==> config.mk <==
export PLATFORM = asap7
export DESIGN_NAME = ntt_sequencer
export DESIGN_NICKNAME = d
export VERILOG_FILES = /design/src/rtl/ntt_sequencer.sv
export SDC_FILE = /design/constraint.sdc
export NUM_CORES = 1
export LEC_CHECK = 0
export ABC_AREA = 1
export BUFFER_PORTS_ARGS = -buffer_cell BUFx4_ASAP7_75t_R
export CAP_MARGIN = 20
export CELL_PAD_IN_SITES_DETAIL_PLACEMENT = 1
export CELL_PAD_IN_SITES_GLOBAL_PLACEMENT = 2
export CORE_MARGIN = 0.75
export CORE_UTILIZATION = 41
export CORNER = WC
export DETAILED_ROUTE_END_ITERATION = 8
export PLACE_DENSITY_LB_ADDON = 0.1
export SLEW_MARGIN = 20
export SYNTH_ARGS = -nofsm -noshare
export SYNTH_HDL_FRONTEND = slang
export SYNTH_SLANG_ARGS = --single-unit
==> constraint.sdc <==
# times in ps, capacitances in fF
create_clock -name i_clk -period 780 [get_ports i_clk]
set_input_delay 78 -clock i_clk [delete_from_list [all_inputs] [get_ports i_clk]]
set_output_delay 78 -clock i_clk [all_outputs]
set_load 1 [all_outputs]
==> src/rtl/ntt_sequencer.sv <==
// ntt_sequencer: control FSM for an N-point Gentleman-Sande DIF NTT.
// It loads coefficients into RAM, issues every radix-2 butterfly stage by stage,
// and reads the results out in natural order by undoing the bit reversal.
// Latency: done is asserted 1 + N + LOGN*(N/2+BF_LAT) + N cycles after the start edge,
// assuming i_in_valid is held high during the load.
// Backpressure: none. i_in_valid low stalls the load. All other phases run
// without stalling, and i_start is ignored outside IDLE.
// Ports:
//   i_clk, i_rst (asynchronous, active-low), i_start, i_in_valid
//   o_load_we/o_load_addr                     : coefficient RAM write during LOAD
//   o_bf_valid/o_bf_addr_a/o_bf_addr_b/o_tw_idx : butterfly issue
//   o_wb_valid/o_wb_addr_a/o_wb_addr_b         : butterfly writeback, BF_LAT cycles after issue
//   o_out_valid/o_out_addr                     : readout RAM address
//   o_busy, o_done                             : status
module ntt_sequencer #(
  parameter int N      = 8,
  parameter int LOGN   = 3,
  parameter int BF_LAT = 2
) (
  input  logic            i_clk,
  input  logic            i_rst,
  input  logic            i_start,
  input  logic            i_in_valid,
  output logic            o_load_we,
  output logic [LOGN-1:0] o_load_addr,
  output logic            o_bf_valid,
  output logic [LOGN-1:0] o_bf_addr_a,
  output logic [LOGN-1:0] o_bf_addr_b,
  output logic [LOGN-2:0] o_tw_idx,
  output logic            o_wb_valid,
  output logic [LOGN-1:0] o_wb_addr_a,
  output logic [LOGN-1:0] o_wb_addr_b,
  output logic            o_out_valid,
  output logic [LOGN-1:0] o_out_addr,
  output logic            o_busy,
  output logic            o_done
);

  localparam int SW = $clog2(LOGN);
  localparam int WW = $clog2(BF_LAT + 1);
  localparam int TW = LOGN - 1;

  typedef enum logic [2:0] {S_IDLE, S_LOAD, S_CALC, S_WAIT, S_OUT, S_DONE} state_t;

  typedef struct packed {
    logic            vld;
    logic [LOGN-1:0] a;
    logic [LOGN-1:0] b;
  } wb_t;

  state_t          r_state, w_next;
  logic [LOGN-1:0] r_cnt;
  logic [LOGN-1:0] r_k;
  logic [SW-1:0]   r_s;
  logic [WW-1:0]   r_wcnt;
  wb_t             r_pipe [BF_LAT];

  logic            w_load_last, w_calc_last, w_wait_last, w_out_last, w_stage_last;
  logic [LOGN-1:0] w_half, w_j, w_g, w_a, w_b, w_rev;
  logic [TW-1:0]   w_tw;

  assign w_load_last  = (r_cnt == LOGN'(N - 1));
  assign w_out_last   = (r_cnt == LOGN'(N - 1));
  assign w_calc_last  = (r_k == LOGN'(N / 2 - 1));
  assign w_wait_last  = (r_wcnt == WW'(BF_LAT - 1));
  assign w_stage_last = (r_s == SW'(LOGN - 1));

  // Butterfly k of stage s: the group is g = k / half, and the offset within the group is j = k mod half.
  // Because half is a power of two, the divide and the modulo reduce to a shift and a mask.
  assign w_half = LOGN'(N >> (32'(r_s) + 32'd1));
  assign w_j    = r_k & (w_half - 1'b1);
  assign w_g    = r_k >> (LOGN - 1 - 32'(r_s));
  assign w_a    = (w_g << (LOGN - 32'(r_s))) | w_j;
  assign w_b    = w_a + w_half;
  assign w_tw   = TW'(w_j << r_s);

  // The DIF result sits in bit-reversed order, so the readout address is the counter bit-reversed.
  always_comb begin
    w_rev = '0;
    for (int i = 0; i < LOGN; i++) w_rev[i] = r_cnt[LOGN-1-i];
  end

  // State register
  always_ff @(posedge i_clk or negedge i_rst) begin
    if (!i_rst) r_state <= S_IDLE;
    else        r_state <= w_next;
  end

  // Next-state logic
  always_comb begin
    w_next = r_state;
    unique case (r_state)
      S_IDLE: if (i_start) w_next = S_LOAD;
      S_LOAD: if (i_in_valid && w_load_last) w_next = S_CALC;
      S_CALC: if (w_calc_last) w_next = S_WAIT;
      S_WAIT: if (w_wait_last) w_next = w_stage_last ? S_OUT : S_CALC;
      S_OUT:  if (w_out_last) w_next = S_DONE;
      S_DONE: w_next = S_IDLE;
      default: w_next = S_IDLE;
    endcase
  end

  // Output logic
  always_comb begin
    o_load_we   = 1'b0;
    o_load_addr = '0;
    o_bf_valid  = 1'b0;
    o_bf_addr_a = '0;
    o_bf_addr_b = '0;
    o_tw_idx    = '0;
    o_out_valid = 1'b0;
    o_out_addr  = '0;
    o_busy      = 1'b0;
    o_done      = 1'b0;
    unique case (r_state)
      S_IDLE: ;
      S_LOAD: begin
        o_busy      = 1'b1;
        o_load_we   = i_in_valid;
        o_load_addr = r_cnt;
      end
      S_CALC: begin
        o_busy      = 1'b1;
        o_bf_valid  = 1'b1;
        o_bf_addr_a = w_a;
        o_bf_addr_b = w_b;
        o_tw_idx    = w_tw;
      end
      S_WAIT: o_busy = 1'b1;
      S_OUT: begin
        o_busy      = 1'b1;
        o_out_valid = 1'b1;
        o_out_addr  = w_rev;
      end
      S_DONE: begin
        o_busy = 1'b1;
        o_done = 1'b1;
      end
      default: ;
    endcase
  end

  // Counters. Each counter is only advanced in the state that owns it.
  always_ff @(posedge i_clk or negedge i_rst) begin
    if (!i_rst) begin
      r_cnt  <= '0;
      r_k    <= '0;
      r_s    <= '0;
      r_wcnt <= '0;
    end else begin
      unique case (r_state)
        S_IDLE: if (i_start) r_cnt <= '0;
        S_LOAD: begin
          if (i_in_valid) begin
            r_cnt <= r_cnt + 1'b1;
            if (w_load_last) begin
              r_s <= '0;
              r_k <= '0;
            end
          end
        end
        S_CALC: begin
          r_k <= r_k + 1'b1;
          if (w_calc_last) r_wcnt <= '0;
        end
        S_WAIT: begin
          r_wcnt <= r_wcnt + 1'b1;
          if (w_wait_last) begin
            if (!w_stage_last) begin
              r_s <= r_s + 1'b1;
              r_k <= '0;
            end else begin
              r_cnt <= '0;
            end
          end
        end
        S_OUT: r_cnt <= r_cnt + 1'b1;
        default: ;
      endcase
    end
  end

  // The writeback pipe free-runs regardless of state, so the last issue of a stage
  // always drains during WAIT. Only reset clears it.
  always_ff @(posedge i_clk or negedge i_rst) begin
    if (!i_rst) begin
      for (int i = 0; i < BF_LAT; i++) r_pipe[i] <= '0;
    end else begin
      r_pipe[0] <= '{vld: o_bf_valid, a: o_bf_addr_a, b: o_bf_addr_b};
      for (int i = 1; i < BF_LAT; i++) r_pipe[i] <= r_pipe[i-1];
    end
  end

  assign o_wb_valid  = r_pipe[BF_LAT-1].vld;
  assign o_wb_addr_a = r_pipe[BF_LAT-1].a;
  assign o_wb_addr_b = r_pipe[BF_LAT-1].b;

endmodule
==> metrics.csv, run 1 <==
stage,metric,value,unit
outcome,status,"finished, final reports clean",
floorplanning,die width,9.49,um
critical_path,data arrival time of the critical path,560,ps
global_route,busiest grt layer,M2,
place,Placer Congestion,0.522,
cts,clock sink count,27,
min_path,Hold Crit Class,in2async,
cells_and_area,"non-filler cells, final",293,
pwr,LEAKAGE,341,nW
synth,top post-synthesis cells by area,"DFFASRHQNx1 (39%), OAI21x1 (8.5%), NAND2x1 (8.0%)",
floorplanning,core footprint,62.2,sq um
sta,Final Hold Vio Count,0,
cells_and_area,share of layout cells above drive strength 1,0.289,
place,placed cells,288,
sta,Least-Margin Pin Slew,220,ps
synth,syn_area_per_cell,0.140,sq um
cts,Root Driver,BUFx2,
cells_and_area,Inserted Diodes,0,
critical_path,CP Class,reg2out,
global_route,gr ovfl total,0,
global_route,M3 usage,0.146,
global_route,vias in the first global route,1649,
pwr,cell area power density,5840,nW/um^2
cells_and_area,area delta synth->final,16.9,%
global_route,M2 usage,0.147,
critical_path,crit path launch,r_state[1],
synth,post-synthesis cell type count,30,
critical_path,crit end category,output pin,
floorplanning,Die H,9.49,um
synth,#FFs+latches synth,27,
routing,Final ANT Viol Nets,0,
floorplanning,Die ar.,90.1,sq um
global_route,Total GRT Usage,0.0678,
floorplanning,Starting Density,0.422,
cells_and_area,area of all sequential standard cells,10.2,sq um
synth,Syn Std Cell Area,26.2,sq um
routing,WL M3,244,um
cts,CTS tree,done,
synth,synth warn,1,
routing,Avg WL per Cell,1.55,um
routing,M4 routed WL,15,um
cts,worst-skew pair later-pin latency,82,ps
sta,Final Cycle Share,0.818,
cells_and_area,final net count,240,
cells_and_area,Multi-input gate area,12.3,sq um
floorplanning,Std-Cell Rows,29,
routing,drt first pass iters,2,
cts,clk slew on worst S/H paths,85,ps
critical_path,Worst setup SP type,flip-flop,
synth,Mapped Cells,187,
critical_path,CP Max Fanout,10,
cts,CTS max path bufs,2,
sta,Period minus WS final,638,ps
place,hpwl dp,376,um
sta,RSZ-0062 raised after global routing,false,
sta,setup_tns,0,ps
sta,WHS,16.5,ps
place,Post-DP Area,30.2,sq um
run,max-cap violations,0,
floorplanning,# IOs,30,
cts,CTS buffer count,3,
global_route,global-route wire length before repair,774,um
sta,final setup skew,11.4,ps
cells_and_area,post-route cell area,30.6,sq um
routing,via count,1622,
routing,wire length on M2,176,um
cells_and_area,Filler cells,421,
critical_path,Worst EP required,702,ps
routing,Vias/cell,5.54,
synth,share of the synthesized area in the top cell type,0.391,
sta,Max Freq,1.57,GHz
pwr,peak supply drop,1.30,mV
sta,fin. max-slew vios,0,
synth,Yosys top cell by area,DFFASRHQNx1,
routing,DRC viols,0,
sta,final setup fails,0,
cells_and_area,final core occ,0.493,
global_route,M4 Use GR,0.0147,
sta,Slew HR,0.311,
critical_path,reg-to-reg startpoint,r_state[1],
cts,H-tree Lvls,1,
routing,total wire length,455,um
synth,sequential share of the synthesized area,0.391,
cts,CTS resizes,0,
global_route,largest net degree at the start of global routing,28,
routing,DR iter-0 viols,27,
place,IO buf count,29,
routing by layer:
metal  share of wire  vias to the layer above
M7                 0                        -
M6                 0                        0
M5             0.042                        0
M4             0.033                       28
M3              0.54                       55
M2              0.39                      909
M1                 -                      630
layout by cell type, fill, tap and decap left out, drive strengths merged:
cell,instances
OR2,1
NOR2,25
DFFASRHQN,27
OR3,1
XOR2,2
OAI21,19
TIEHI,27
AND2,4
NAND3,3
NOR3,2
OA21,4
OAI22,1
NAND2,32
INV,36
AO21,7
AO22,2
BUF,33
AND3,6
AOI21,3
cell usage after synthesis (all sizes together):
cell        n
OR3         1
BUF        12
AOI21       3
AO21        7
INV        35
NAND3       3
NOR3        2
NAND2      32
OA21        4
NOR2       25
DFFASRHQN  27
AO22        2
OR2         1
XOR2        2
OAI22       1
OAI21      19
TIEHI       1
AND3        6
AND2        4
timing repair:
item                                    4_1_cts  5_1_grt
endpoints found under the setup margin        0        0
setup buffers                                 0        0
hold buffers                                  1        0
endpoints found under the hold margin        27        0
state kept, by name, indices dropped and copies added (netlist names):
signal,flops
r_pipe,7
o_wb_addr_a,3
o_wb_addr_b,3
r_cnt,3
r_k,3
r_state,3
r_s,2
r_wcnt,2
o_wb_valid,1
power by group:
group          switching [mW]  total (mW)  internal (mW)
Combinational          0.0619       0.107         0.0445
Clock                  0.0110      0.0150        0.00400
Sequential             0.0156      0.0571         0.0415
Total                  0.0885       0.179         0.0900
kinds of logic after synthesis:
group                     synth area share
buffers and inverters                0.139
AOI/OAI and AO/OA                    0.153
xor gates and xnor gates            0.0122
other                              0.00167
and+or+nand+nor                      0.303
DFF                                  0.391
worst max-delay path, stage by stage, from the launching register on:
cell and delay, ps:
DFFASRHQNx1 196, NOR2x2 64, NAND2x2 51, NOR2x2 41, NAND2x2 27, NAND2x2 18
OR2x6 41, BUFx4 40
final cells by class:
cell class	instances	area share
sequential	27	0.334
tie	27	0.0386
inverter	35	0.0610
clock buffer	3	0.00714
timing repair buffer	30	0.0990
clock inverter	1	0.00381
tap	58	0.0552
multi-input combinational	112	0.401
metrics by stage:
stage	power, mW	setup WS, ps
after floorplan	0.154	380
after global placement	0.164	259
after detailed placement	0.166	246
after CTS	0.181	139
after global routing	0.188	121
final	0.179	142
final timing paths:
kind	endpoint	slack, ps	cells after the start
min in group i_clk	r_cnt[2]	46	4
min	r_pipe[7]	16	2
min reg2reg	o_wb_valid	65	1
max in group asynchronous	r_wcnt[1]	719	2
max	o_bf_addr_b[1]	142	7
max reg2reg	r_s[0]	323	6
Note: power is estimated with default switching activity, not from simulation.
==> inputs of run 2 (changes only) <==
CORE_UTILIZATION = 34   (was 41)
clock period = 555 ps   (was 780 ps; I/O delays follow)
==> run 2 against run 1 <==
Against the previous run: clock-buffer cell count unchanged; global-route usage down 1.2 points; largest cell class unchanged; hold slack better by 9.1 ps; critical path depth up 2; die area up 17%; largest power group unchanged; first-iteration DRC count down 33%; register-to-register slack worse by 200 ps; total power up 40%; clock power up 33%; critical path type unchanged; clock skew down 0.10 ps; final cell count up 4.8%.
==> metrics.csv, run 2 (synthesized netlist as in run 1, its figures left out) <==
stage,metric,value,unit
cells_and_area,post-route cell area,31.4,sq um
routing,total wire length,460,um
global_route,largest net degree at the start of global routing,27,
sta,Final Hold Vio Count,0,
sta,Slew HR,0.438,
critical_path,cells along the critical path,BUFx6f -> INVx8 -> NOR2x2 -> NAND2x2 -> NOR2x2 -> NAND2x2 -> NAND2x2 -> OR2x6 -> BUFx4,
critical_path,R2R setup slack,120,ps
sta,Max Freq,1.90,GHz
routing,via count,1601,
sta,WHS,25.6,ps
sta,Final Cycle Share,0.947,
cells_and_area,most frequent cells in the layout,"BUFx4 (29), INVx1 (28), DFFASRHQNx1 (27), TIEHIx1 (27), NAND2x1 (24)",
routing,wire length on M2,207,um
run,max-cap violations,0,
pwr,LEAKAGE,352,nW
sta,Period minus WS final,525,ps
floorplanning,core footprint,75.6,sq um
critical_path,Worst setup SP type,flip-flop,
min_path,Hold Crit Class,in2async,
critical_path,CP top delay family,simple AND/OR/NAND/NOR gates,
place,Placer Congestion,0.511,
critical_path,Buffers & Inverters on Critical Path,3,
cells_and_area,Inserted Diodes,0,
routing,Avg WL per Cell,1.50,um
routing,WL M3,222,um
critical_path,crit end category,output pin,
critical_path,CP most frequent cell,NAND2x2,
sta,final setup skew,11.3,ps
critical_path,crit-path max cell delay,110,ps
sta,Least-Margin Pin Slew,180,ps
place,hpwl dp,372,um
floorplanning,die width,10.3,um
sta,setup_tns,0,ps
cells_and_area,max FFs per register,7,
place,IO buf count,29,
global_route,global-route wire length before repair,745,um
critical_path,CP Class,reg2out,
floorplanning,Std-Cell Rows,32,
floorplanning,Die H,10.3,um
cells_and_area,final net count,248,
cts,clock sink count,27,
routing,drt first pass iters,2,
cts,CTS resizes,0,
routing,Vias/cell,5.21,
cts,CTS max path bufs,2,
cells_and_area,area delta synth->final,19.9,%
routing,DR iter-0 viols,18,
floorplanning,# IOs,30,
floorplanning,Die ar.,106,sq um
pwr,cell area power density,7990,nW/um^2
sta,fin. max-slew vios,0,
sta,RSZ-0062 raised after global routing,false,
critical_path,Worst EP required,500,ps
outcome,status,"finished, final reports clean",
routing,DRC viols,0,
critical_path,data arrival time of the critical path,470,ps
cts,CTS tree,done,
routing,Final ANT Viol Nets,0,
sta,final setup fails,0,
cts,H-tree Lvls,1,
critical_path,CP max-delay cell,DFFASRHQNx1,
cts,CTS buffer count,3,
cts,clk slew on worst S/H paths,78,ps
floorplanning,Starting Density,0.347,
cts,worst-skew pair later-pin latency,80,ps
cells_and_area,largest reg by FF count,r_pipe,
critical_path,CP Max Fanout,7,
cells_and_area,share of layout cells above drive strength 1,0.313,
global_route,vias in the first global route,1523,
cells_and_area,"commonest non-fill, non-tap cell in the layout",BUFx4,
pwr,peak supply drop,1.73,mV
global_route,Total GRT Usage,0.0557,
routing,M4 routed WL,16,um
global_route,gr ovfl total,0,
cts,Root Driver,BUFx2,
place,Post-DP Area,30.7,sq um
[run 2: cell count changes in the layout (fill, tap and decap cells not counted), sizes merged]
cell | previous run | this run
BUF | 33 | 41
[run 2: worst paths after layout]
kind | start | endpoint | cells past startpoint
worst min-delay path | i_rst | r_pipe[9] | 4
worst max-delay path | r_state[2] | o_bf_addr_b[1] | 9
max in group asynchronous | i_rst | r_state[2] | 5
worst max register to register | r_state[1] | r_k[0] | 5
min in group i_clk | i_in_valid | r_cnt[0] | 4
worst min register to register | r_pipe[10] | o_wb_addr_a[0] | 1
[run 2: cell type report]
cell class / count / area (sq um)
clock buffer: 3 / 0.219
multi-input combinational: 112 / 12.3
clock inverter: 1 / 0.0875
tap: 64 / 1.87
tie: 27 / 1.18
inverter: 35 / 1.87
fill: 495 / 44.2
sequential: 27 / 10.2
timing repair buffer: 38 / 3.69
[run 2: power by group]
group	internal, mW	leakage (nW)	switching (mW)	total, mW
Combinational	0.0639	294	0.0940	0.158
Clock	0.00526	4.24	0.0146	0.0199
Sequential	0.0583	54.4	0.0145	0.0729
Total	0.128	352	0.123	0.251
[run 2: worst min-delay path, cell delays in order]
cell   delay, ps
BUFx2         19
BUFx2         23
BUFx2         23
BUFx4         32
[run 2: metal layers]
| metal | share of wire | up-vias | track usage |
|---|---|---|---|
| M7 | 0 | - | 0 |
| M6 | 0 | 0 | 0 |
| M5 | 0.030 | 0 | 0.0184 |
| M4 | 0.035 | 25 | 0.0112 |
| M3 | 0.48 | 55 | 0.106 |
| M2 | 0.45 | 874 | 0.136 |
| M1 | - | 647 | - |
[run 2: what timing repair did]
action	in CTS	in global routing
setup buffers	0	1
setup endpoints to repair	0	1
hold buffers	4	0
endpoints found under the hold margin	27	0
[run 2: metrics by stage]
| step | util | power (mW) | instances | setup slack [ps] |
|---|---|---|---|---|
| after floorplan | - | 0.216 | 213 | 177 |
| after global placement | 0.406 | 0.234 | 298 | 120 |
| after detailed placement | 0.406 | 0.234 | 298 | 116 |
| after CTS | 0.414 | 0.254 | 306 | 6.19 |
| after global routing | 0.416 | 0.265 | 307 | 7.39 |
| final | 0.416 | 0.251 | 307 | 29.7 |
